==> config.mk <==
export PLATFORM = asap7
export DESIGN_NAME = hazard_ctrl
export DESIGN_NICKNAME = d
export VERILOG_FILES = /design/src/rtl/hazard_ctrl.sv
export SDC_FILE = /design/constraint.sdc
export NUM_CORES = 1
export LEC_CHECK = 0
export ABC_AREA = 1
export CORE_UTILIZATION = 40
export CORNER = TC
export DETAILED_ROUTE_END_ITERATION = 16
export DONT_BUFFER_PORTS = 1
export SYNTH_ARGS = -nofsm -noshare
export SYNTH_HDL_FRONTEND = slang
export SYNTH_SLANG_ARGS = --single-unit
export TNS_END_PERCENT = 30
==> constraint.sdc <==
# times in ps, capacitances in fF
create_clock -name clk -period 390 [get_ports clk]
set_input_delay 0 -clock clk [delete_from_list [all_inputs] [get_ports clk]]
set_output_delay 0 -clock clk [all_outputs]
set_load 5 [all_outputs]
==> src/rtl/hazard_ctrl.sv <==
// Hazard and forwarding controller for the pipelined RV32 core.
// Drives stall, flush and forwarding controls for the F/D/E/M/W stages.
// Ports:
//   clk, rst (async, active-low), trigger (external global stall)
//   RsD/RsE       packed decode/execute source indices, operand i at [i*REG_AW +: REG_AW]
//   RdE, LoadE    execute destination and load flag (load-use detection)
//   PCSrcE        taken branch/jump resolved in execute
//   RdM, RegWriteM, MemReqM  memory-stage destination, write enable, access request
//   RdW, RegWriteW           writeback destination and write enable
//   StallF/D/E/M, FlushD/E/W pipeline-register controls
//   ForwardE      per-operand select: 00 regfile, 01 ResultW, 10 ALUResultM
//   mem_busy      memory wait in progress
//   stall_cnt     saturating count of load-use and memory-wait cycles
//   flush_cnt     saturating count of branch-flush cycles
module hazard_ctrl #(
  parameter int unsigned REG_AW      = 5,
  parameter int unsigned NUM_SRC     = 2,
  parameter int unsigned MEM_LATENCY = 1,
  parameter int unsigned CNT_WIDTH   = 16
) (
  input  logic                        clk,
  input  logic                        rst,
  input  logic                        trigger,
  input  logic [NUM_SRC*REG_AW-1:0]   RsD,
  input  logic [NUM_SRC*REG_AW-1:0]   RsE,
  input  logic [REG_AW-1:0]           RdE,
  input  logic                        LoadE,
  input  logic                        PCSrcE,
  input  logic [REG_AW-1:0]           RdM,
  input  logic                        RegWriteM,
  input  logic                        MemReqM,
  input  logic [REG_AW-1:0]           RdW,
  input  logic                        RegWriteW,
  output logic                        StallF,
  output logic                        StallD,
  output logic                        StallE,
  output logic                        StallM,
  output logic                        FlushD,
  output logic                        FlushE,
  output logic                        FlushW,
  output logic [NUM_SRC*2-1:0]        ForwardE,
  output logic                        mem_busy,
  output logic [CNT_WIDTH-1:0]        stall_cnt,
  output logic [CNT_WIDTH-1:0]        flush_cnt
);

  // Wait counter wide enough for the largest supported latency (15).
  localparam int unsigned WCW = 4;

  typedef enum logic {
    S_IDLE = 1'b0,
    S_WAIT = 1'b1
  } state_t;

  state_t           state, state_nxt;
  logic [WCW-1:0]   wcnt, wcnt_nxt;
  logic             load_use;
  logic [NUM_SRC*2-1:0] fwd;
  logic [REG_AW-1:0] rs_e;
  logic             stall_inc;
  logic             flush_inc;

  // State register and wait counter.
  always_ff @(posedge clk or negedge rst) begin
    if (!rst) begin
      state <= S_IDLE;
      wcnt  <= '0;
    end else begin
      state <= state_nxt;
      wcnt  <= wcnt_nxt;
    end
  end

  // Next state: a memory access holds the pipeline for MEM_LATENCY-1 extra
  // cycles; the external trigger freezes the countdown without ending it.
  always_comb begin
    state_nxt = state;
    wcnt_nxt  = wcnt;
    if (MEM_LATENCY > 1) begin
      case (state)
        S_IDLE: begin
          if (MemReqM && !trigger) begin
            state_nxt = S_WAIT;
            wcnt_nxt  = WCW'(MEM_LATENCY - 1);
          end
        end
        S_WAIT: begin
          if (!trigger) begin
            wcnt_nxt = wcnt - WCW'(1);
            if (wcnt == WCW'(1)) begin
              state_nxt = S_IDLE;
            end
          end
        end
        default: state_nxt = S_IDLE;
      endcase
    end
  end

  // Load-use: execute-stage load targets a register decode wants to read.
  always_comb begin
    load_use = 1'b0;
    for (int i = 0; i < int'(NUM_SRC); i++) begin
      if (RsD[i*REG_AW +: REG_AW] == RdE) begin
        load_use = 1'b1;
      end
    end
    load_use = load_use & LoadE & (RdE != '0);
  end

  // Forwarding select per operand; memory stage holds the newer value.
  always_comb begin
    fwd  = '0;
    rs_e = '0;
    for (int i = 0; i < int'(NUM_SRC); i++) begin
      rs_e = RsE[i*REG_AW +: REG_AW];
      if (RegWriteM && (RdM != '0) && (RdM == rs_e)) begin
        fwd[i*2 +: 2] = 2'b10;
      end else if (RegWriteW && (RdW != '0) && (RdW == rs_e)) begin
        fwd[i*2 +: 2] = 2'b01;
      end
    end
  end

  assign ForwardE = rst ? fwd : '0;

  // Output decode in priority order: memory wait, trigger, branch, load-use.
  // A branch outranks load-use because the instruction in D is wrong-path.
  always_comb begin
    StallF    = 1'b0;
    StallD    = 1'b0;
    StallE    = 1'b0;
    StallM    = 1'b0;
    FlushD    = 1'b0;
    FlushE    = 1'b0;
    FlushW    = 1'b0;
    mem_busy  = 1'b0;
    stall_inc = 1'b0;
    flush_inc = 1'b0;
    if (!rst) begin
      // Everything quiet while reset is held.
    end else if (state == S_WAIT) begin
      StallF    = 1'b1;
      StallD    = 1'b1;
      StallE    = 1'b1;
      StallM    = 1'b1;
      FlushW    = 1'b1;
      mem_busy  = 1'b1;
      stall_inc = !trigger;
    end else if (trigger) begin
      StallF = 1'b1;
      StallD = 1'b1;
      StallE = 1'b1;
      StallM = 1'b1;
    end else if (PCSrcE) begin
      FlushD    = 1'b1;
      FlushE    = 1'b1;
      flush_inc = 1'b1;
    end else if (load_use) begin
      StallF    = 1'b1;
      StallD    = 1'b1;
      FlushE    = 1'b1;
      stall_inc = 1'b1;
    end
  end

  // Saturating performance counters.
  always_ff @(posedge clk or negedge rst) begin
    if (!rst) begin
      stall_cnt <= '0;
      flush_cnt <= '0;
    end else begin
      if (stall_inc && (stall_cnt != '1)) begin
        stall_cnt <= stall_cnt + CNT_WIDTH'(1);
      end
      if (flush_inc && (flush_cnt != '1)) begin
        flush_cnt <= flush_cnt + CNT_WIDTH'(1);
      end
    end
  end

endmodule
==> impl_metrics.json, run 1 <==
{
  "outcome": "finished clean",
  "layout_min_cycle_time_ps": 326,
  "cts_setup_buffers": 0,
  "cts.sinks": 32,
  "skew_ps": 4.32,
  "hold_violations": 0,
  "yosysUniqueCellTypes": 32,
  "slew_headroom_pct": 54.0,
  "synth_area_um2": 41.9,
  "rsz0062_at_grt": "false",
  "fin_cells": 417,
  "hp-class": "input port to asynchronous set/reset pin",
  "critPathLaunchType": "register",
  "crit_slowest_cell": "DFFASRHQNx1",
  "place_hpwl_um": 573,
  "whs_ps": 3.10,
  "boundaryPins": 87,
  "worstPathCellList": "INVx3, NAND3x2, NOR2x2, NAND3x2, NOR2x2, AOI21x1, BUFx6f, AOI21x1, NOR2x1",
  "routed_via_density": 5.96,
  "fp.dieH_um": 12.2,
  "num_vias": 2484,
  "grt_pass1_vias": 2532,
  "yosys_warnings": 1,
  "wl_per_cell_um": 1.70,
  "finalWirelength_um": 707,
  "synth_area_per_cell_um2": 0.136,
  "p_total_uw": 305,
  "cp.required_ps": 426,
  "worst-setup-path-type": "register to register",
  "slowest_delay_ps": 78,
  "max_freq_mhz": 3060,
  "drt_first_pass_iters": 2,
  "root_buffer": "BUFx2",
  "row_count": 37,
  "die_w_um": 12.2,
  "synthSimpleGateAreaFrac_pct": 33.0,
  "grt_max_degree": 33,
  "dp_cells": 408,
  "ctsResizeCount": 0,
  "period_share_pct": 83.7,
  "cts_hold_buf": 4,
  "drcViolationCount": 0,
  "p_per_area_mw_per_mm2": 6700,
  "diodes": 0,
  "synth_comb_area_leader": "simple AND/OR/NAND/NOR gates",
  "gr-total-overflow": 0,
  "start_util_pct": 41.1,
  "grt_first_pass_wirelength_mm": 1.19,
  "htreeDepth": 2,
  "power.leakage_nw": 29.9,
  "cp_max_fo": 16,
  "end_kind": "register",
  "tritoncts": "done",
  "numPortBuffers": 0,
  "synth-xor-area-share_pct": 18.0,
  "clock_path_buffers": 2,
  "drv_cap": 0,
  "coreArea_um2": 102,
  "drt_iter0_drc": 3,
  "routabilityCongestion": 0.545,
  "cts_inserted_buffers": 5,
  "syn_inst": 308,
  "area_growth_pct": 8.52,
  "die-area_um2": 150,
  "ys_ff_latch": 32,
  "ir_drop_uv": 3320,
  "tightest_slew_ps": 147,
  "synth_compound_area_share_pct": 11.7,
  "clkLatencyLatePin_ps": 51,
  "drv_slew": 0,
  "cp.arrival_ps": 362,
  "track_usage_pct": 6.19,
  "yosysSeqAreaShare_pct": 28.9,
  "clkTransAtPathRegs_ps": 29,
  "drive_gt1_share_pct": 26.5,
  "setup_viol": 0,
  "nFillCells": 556,
  "drtAntennaViolNets": 0,
  "fin_nets": 388,
  "synth_adder_area_share_pct": 0,
  "finalSetupTns_ps": 0
}
## logic make-up after synthesis
family	Yosys count
AOI/OAI and AO/OA	43
xor gates and xnor gates	47
buffers and inverters	61
DFF	32
other	2
and+or+nand+nor	123
## routing by layer
layer	part of all wire, %	vias to the layer above	global-route usage, %	wire length [um]
M7	0	-	0	0
M6	0	0	0	0
M5	4.1	0	2.07	29
M4	15	41	4.38	104
M3	46	151	11.9	323
M2	35	1310	12.2	250
M1	-	982	-	-
## area by class of cell
class | instances | area (um^2) | area share [%]
timing repair buffer | 7 | 0.612 | 1.35
tie | 34 | 1.49 | 3.27
clock buffer | 5 | 0.365 | 0.802
tap | 74 | 2.16 | 4.75
multi-input combinational | 213 | 26.3 | 57.8
inverter | 52 | 2.42 | 5.32
sequential | 32 | 12.1 | 26.7
## state kept, by name, summed over array words and instances, names as in the netlist
register and cells:
flush_cnt 16, stall_cnt 16
## critical path, delay by kind of cell, from the launching register on
kind / cells / cell delay, ps
AND/OR/NAND/NOR: 5 / 113
AO/OA/AOI/OAI: 2 / 51
buffers and inverters: 2 / 62
flip-flops: 1 / 78
## cells in the final DEF, fill, tap and decap left out, types with 3 or more instances in the layout
cell type / netlist / layout
AND2x2: 10 / 10
AND3x1: 6 / 6
AND4x1: 3 / 3
AO21x1: 6 / 6
AOI21x1: 22 / 22
BUFx2: 4 / 9
DFFASRHQNx1: 32 / 32
INVx1: 45 / 45
INVx2: 4 / 4
INVx3: 3 / 3
NAND2x1: 21 / 21
NAND3x2: 5 / 5
NOR2x1: 46 / 46
NOR2x2: 5 / 5
NOR3x1: 14 / 14
OA21x2: 3 / 3
OAI21x1: 10 / 10
OR3x1: 4 / 4
TIEHIx1: 1 / 32
XNOR2x2: 15 / 15
XOR2x2: 31 / 31
## cell usage after synthesis (all sizes together)
cell type | count | area [um^2]
INV | 52 | 2.42
NOR2 | 51 | 4.75
DFFASRHQN | 32 | 12.1
XOR2 | 32 | 5.15
AOI21 | 22 | 2.57
NAND2 | 22 | 1.98
NOR3 | 16 | 2.83
XNOR2 | 15 | 2.41
AND2 | 10 | 0.875
OAI21 | 10 | 1.17
BUF | 9 | 0.962
NAND3 | 7 | 1.78
AND3 | 6 | 0.525
AO21 | 6 | 0.525
OR3 | 4 | 0.350
AND4 | 3 | 0.306
OA21 | 3 | 0.306
AOI211 | 2 | 0.350
OR4 | 2 | 0.204
AND5 | 1 | 0.117
OR5 | 1 | 0.117
TIEHI | 1 | 0.0437
TIELO | 1 | 0.0437
## final timing paths
kind,from,end,slack [ps],cells past startpoint
setup / recovery,flush_cnt[3],flush_cnt[1],64,9
min in group clk,trigger,stall_cnt[12],4,4
max in group asynchronous,rst,flush_cnt[10],354,3
hold reg to reg,flush_cnt[13],flush_cnt[13],57,1
hold / removal,rst,stall_cnt[11],3,3
setup reg to reg,flush_cnt[3],flush_cnt[1],64,9
## where the power goes
group | leakage [nW] | switching, mW | total [mW] | internal, mW
clock | 0.341 | 0.0302 | 0.0434 | 0.0132
combinational | 24.3 | 0.0885 | 0.142 | 0.0532
sequential | 5.20 | 0.0235 | 0.120 | 0.0962
## metrics by stage
step	instance area [um^2]	worst slack [ps]	utilization (%)
after floorplan	43.3	95.8	-
after global placement	44.8	63.5	44.0
after detailed placement	44.8	60.2	44.0
after CTS	45.5	62.4	44.6
after global routing	45.5	50.4	44.6
final	45.5	63.5	44.6
Power figures use the tool's default switching activity.
==> inputs of run 2 (changes only) <==
==> constraint.sdc (replaced) <==
# times in ps, capacitances in fF
create_clock -name clk -period 324 [get_ports clk]
set_input_delay 0 -clock clk [delete_from_list [all_inputs] [get_ports clk]]
set_output_delay 0 -clock clk [all_outputs]
set_load 5 [all_outputs]
==> run 2 against run 1 <==
Effect of this change:
- clock power up 66%
- critical path type unchanged
- sequential power up 20%
- core utilization up 1.3 points
==> impl_metrics.json, run 2 (same netlist as run 1, synthesis figures left out) <==
{
  "cp_max_fo": 20,
  "clkTransAtPathRegs_ps": 31,
  "grt_pass1_vias": 2558,
  "hp-class": "input port to asynchronous set/reset pin",
  "htreeDepth": 2,
  "placed_area_um2": 45.6,
  "ir_drop_uv": 4000,
  "drive_gt1_share_pct": 29.6,
  "finalWirelength_um": 749,
  "diodes": 0,
  "p_switching_uw": 179,
  "num_vias": 2562,
  "period_share_pct": 95.1,
  "design_area_um2": 46.8,
  "cts_hold_buf": 7,
  "pwr-share-comb_pct": 45.5,
  "p_per_area_mw_per_mm2": 8440,
  "grt_first_pass_wirelength_mm": 1.22,
  "rsz0062_at_grt": "false",
  "drcViolationCount": 0,
  "cts.sinks": 32,
  "boundaryPins": 87,
  "finalSetupTns_ps": 0,
  "start_util_pct": 41.1,
  "max_freq_mhz": 3250,
  "cts_setup_buffers": 0,
  "power.leakage_nw": 32.0,
  "skew_ps": 4.73,
  "p_total_uw": 395,
  "end_kind": "register",
  "clock_path_buffers": 2,
  "nFillCells": 561,
  "routed_via_density": 5.93,
  "root_buffer": "BUFx2",
  "fp.dieH_um": 12.2,
  "ctsResizeCount": 0,
  "drtAntennaViolNets": 0,
  "tightest_slew_ps": 150,
  "numPortBuffers": 0,
  "p_seq_share_pct": 36.4,
  "slew_headroom_pct": 53.3,
  "track_usage_pct": 6.40,
  "use_m2_pct": 12.3,
  "grtUsagem4_pct": 4.54,
  "area_growth_pct": 11.7,
  "wl_per_cell_um": 1.73,
  "power.share.switching_pct": 45.2,
  "setup_viol": 0,
  "drv_slew": 0,
  "grt_max_degree": 33,
  "outcome": "finished clean",
  "routabilityCongestion": 0.543,
  "place_hpwl_um": 588,
  "gr-total-overflow": 0,
  "internal-power_uw": 217,
  "reg_top3": "flush_cnt x16, stall_cnt x16",
  "drt_iter0_drc": 14,
  "row_count": 37,
  "coreArea_um2": 102,
  "fin_nets": 400,
  "final_common_cell": "NOR2x1",
  "hold_violations": 0,
  "worst-setup-path-type": "register to register",
  "power_frac_clock_pct": 18.2,
  "clkLatencyLatePin_ps": 53,
  "drt_first_pass_iters": 3,
  "layout_common_cells": "NOR2x1 (46), INVx1 (45), DFFASRHQNx1 (32), TIEHIx1 (32), XOR2x2 (31)",
  "critPathLaunchType": "register",
  "die-area_um2": 150,
  "layout_min_cycle_time_ps": 308,
  "busiest_layer": "M3",
  "cp.required_ps": 362,
  "drv_cap": 0,
  "tritoncts": "done",
  "cts_inserted_buffers": 5,
  "use_m3_pct": 12.8,
  "cp.arrival_ps": 346,
  "die_w_um": 12.2
}
run 2: cell types whose count changed in the layout (fill, tap and decap cells not counted):
| cell | delta |
|---|---|
| BUFx3 | +9 |
| INVx4 | +1 |
| BUFx8 | +1 |
| BUFx2 | +4 |
run 2: final timing paths:
kind,start,to,slack [ps],cells after the start
max,flush_cnt[0],flush_cnt[10],16,9
min,rst,stall_cnt[6],0.4,3
max reg2reg,flush_cnt[0],flush_cnt[10],16,9
min reg2reg,flush_cnt[13],flush_cnt[13],57,1
max in group asynchronous,rst,stall_cnt[11],286,3
min in group clk,PCSrcE,flush_cnt[15],12,3
run 2: cell type report:
cell class                      instances  area [um^2]  share of cell area, %
Multi-Input combinational cell        213         26.3                   56.2
Sequential cell                        32         12.1                   25.9
Inverter                               52         2.42                   5.17
Tap cell                               74         2.16                   4.61
Timing Repair Buffer                   19         1.62                   3.46
Tie cell                               34         1.49                   3.18
Clock buffer                            7        0.612                   1.31
Clock inverter                          1       0.0875                  0.187
run 2: critical path, cell delays in order, from the launching register on:
cell	delay [ps]
DFFASRHQNx1	72
NOR2x2	26
NAND3x2	22
NOR2x2	22
NAND3x2	28
NOR2x2	22
AOI21x1	17
BUFx6f	33
NAND2x2	14
XOR2x2	34
run 2: power groups by stage:
stage          registers (mW)  logic, mW  clock network (mW)
2_1_floorplan           0.145      0.162                   0
3_3_place_gp            0.147      0.176                   0
3_5_place_dp            0.147      0.177                   0
4_1_cts                 0.144      0.182              0.0755
5_1_grt                 0.145      0.188              0.0784
6_report                0.144      0.180              0.0719
run 2: per-layer routing:
layer,vias to the layer above,wire [um]
M3,146,352
M4,40,107
M1,1010,-
M5,0,26
M6,0,0
M2,1366,262
M7,-,0
run 2: metrics by stage:
step	hold slack (ps)	utilization (%)	setup slack, ps	std cells
floorplan	-21.2	-	29.8	340
CTS	1.76	45.9	12.1	432
finish	0.397	45.9	16.0	432
detailed placement	-20.6	44.7	19.1	417
global placement	-20.4	44.7	21.1	417
global route	3.21	45.9	2.39	432
==> inputs of run 3 (changes only) <==
--- a/config.mk
+++ b/config.mk
@@ -10,6 +10,7 @@
 export CORNER = TC
 export DETAILED_ROUTE_END_ITERATION = 16
 export DONT_BUFFER_PORTS = 1
+export PLACE_DENSITY_LB_ADDON = 0.1
 export SYNTH_ARGS = -nofsm -noshare
 export SYNTH_HDL_FRONTEND = slang
 export SYNTH_SLANG_ARGS = --single-unit
==> run 3 against run 2 <==
Effect of this change:
- non-clock buffer count grew 1
- power fell by 0.98%
- core utilization is 0.086 points higher
- final cell count is the same
- largest power group unchanged
- highest routed layer unchanged
==> impl_metrics.json, run 3 (same netlist as run 1, synthesis figures left out) <==
{
  "pwr-share-comb_pct": 45.4,
  "die_w_um": 12.2,
  "layout_common_cells": "NOR2x1 (46), INVx1 (45), DFFASRHQNx1 (32), TIEHIx1 (32), XOR2x2 (31)",
  "outcome": "finished clean",
  "gr-total-overflow": 0,
  "routed_via_density": 5.77,
  "power.leakage_nw": 32.5,
  "design_area_um2": 46.9,
  "htreeDepth": 2,
  "p_seq_share_pct": 36.7,
  "finalSetupTns_ps": 0,
  "drt_first_pass_iters": 2,
  "drt_iter0_drc": 40,
  "place_hpwl_um": 587,
  "wl_m4_um": 96,
  "num_vias": 2491,
  "clkTransAtPathRegs_ps": 30,
  "setup_viol": 0,
  "numPortBuffers": 0,
  "cp.required_ps": 357,
  "topRoutingLayerUsed": "M5",
  "cp_max_fo": 20,
  "period_share_pct": 94.9,
  "drv_cap": 0,
  "hold_violations": 0,
  "routabilityCongestion": 0.527,
  "boundaryPins": 87,
  "finalWirelength_um": 715,
  "drcViolationCount": 0,
  "rsz0062_at_grt": "false",
  "tritoncts": "done",
  "skew_ps": 5.05,
  "grt_pass1_vias": 2435,
  "ir_drop_uv": 3200,
  "clock_path_buffers": 2,
  "drt-m2-wl_um": 266,
  "start_util_pct": 41.1,
  "cp.arrival_ps": 341,
  "cts.sinks": 32,
  "max_freq_mhz": 3250,
  "worstRegToRegCells": 9,
  "placed_area_um2": 45.7,
  "internal-power_uw": 217,
  "tightest_slew_ps": 140,
  "coreArea_um2": 102,
  "grt_max_degree": 33,
  "power.share.switching_pct": 44.5,
  "reg_top3": "flush_cnt x16, stall_cnt x16",
  "fin_nets": 401,
  "hold_depth": 4,
  "drtAntennaViolNets": 0,
  "setup_slack_ps": 16.4,
  "worst-setup-path-type": "register to register",
  "clkLatencyLatePin_ps": 51,
  "area_growth_pct": 11.9,
  "p_switching_uw": 174,
  "root_buffer": "BUFx2",
  "power_frac_clock_pct": 17.8,
  "end_kind": "register",
  "cts_setup_buffers": 0,
  "grt_first_pass_wirelength_mm": 1.17,
  "drv_slew": 0,
  "diodes": 0,
  "p_per_area_mw_per_mm2": 8350,
  "post-place-ws_ps": 19.4,
  "track_usage_pct": 6.08,
  "slew_headroom_pct": 56.2,
  "die-area_um2": 150,
  "hp-class": "input port to register",
  "cts_inserted_buffers": 5,
  "critPathLaunchType": "register",
  "fp.dieH_um": 12.2,
  "layout_min_cycle_time_ps": 308,
  "wl_m3_um": 308,
  "drive_gt1_share_pct": 29.6,
  "row_count": 37,
  "final_common_cell": "NOR2x1",
  "wl_per_cell_um": 1.66
}
run 3: cell types whose count changed in the layout (fill, tap and decap cells not counted), sizes merged:
| cell | before | now |
|---|---|---|
| BUF | 26 | 27 |
| INV | 53 | 52 |
run 3: final timing paths:
path / slack [ps] / start / to
min in group asynchronous: 5 / rst / flush_cnt[13]
max in group asynchronous: 288 / rst / flush_cnt[14]
hold / removal: 3 / trigger / stall_cnt[12]
setup reg to reg: 16 / flush_cnt[0] / flush_cnt[10]
hold reg to reg: 56 / flush_cnt[13] / flush_cnt[13]
setup / recovery: 16 / flush_cnt[0] / flush_cnt[10]
run 3: worst max-delay path, cell delays in order, from the launching register on:
cell and delay, ps:
DFFASRHQNx1 71, NOR2x2 26, NAND3x2 21, NOR2x2 22, NAND3x2 28, NOR2x2 22
AOI21x1 17, BUFx10 33, NAND2x2 12, XOR2x2 33
run 3: timing repair:
item                                   in CTS  in global routing
gates resized for setup                     0                  1
endpoints found under the hold margin      48                  0
setup endpoints to repair                   0                  1
hold buffers                                7                  0
run 3: metrics by stage:
step	total power, mW	hold WS (ps)	cells	utilization [%]
6_report	0.391	3.25	432	46.0
5_1_grt	0.407	3.72	432	46.0
2_1_floorplan	0.306	-21.2	340	-
4_1_cts	0.396	1.84	432	45.9
3_5_place_dp	0.323	-20.0	418	44.8
3_3_place_gp	0.321	-20.0	418	44.8
run 3: layer usage:
metal	track usage, %	up-vias
M1	-	1012
M2	12.8	1299
M3	11.0	136
M4	3.90	44
M5	2.49	0
M6	0	0
M7	0	-
run 3: final cells by class:
class	count	area (um^2)
fillers	577	55.1
multi-input cells	213	26.3
flip-flops and latches	32	12.1
inverters	52	2.42
well taps	74	2.16
repair buffers	20	1.76
tie cells	34	1.49
clock buffers	7	0.642
run 3: power groups by stage:
stage	clock network (mW)	logic, mW	registers (mW)
final	0.0698	0.178	0.144
after floorplan	0	0.162	0.145
after detailed placement	0	0.176	0.147
after CTS	0.0725	0.180	0.144
after global routing	0.0752	0.186	0.146
after global placement	0	0.175	0.147
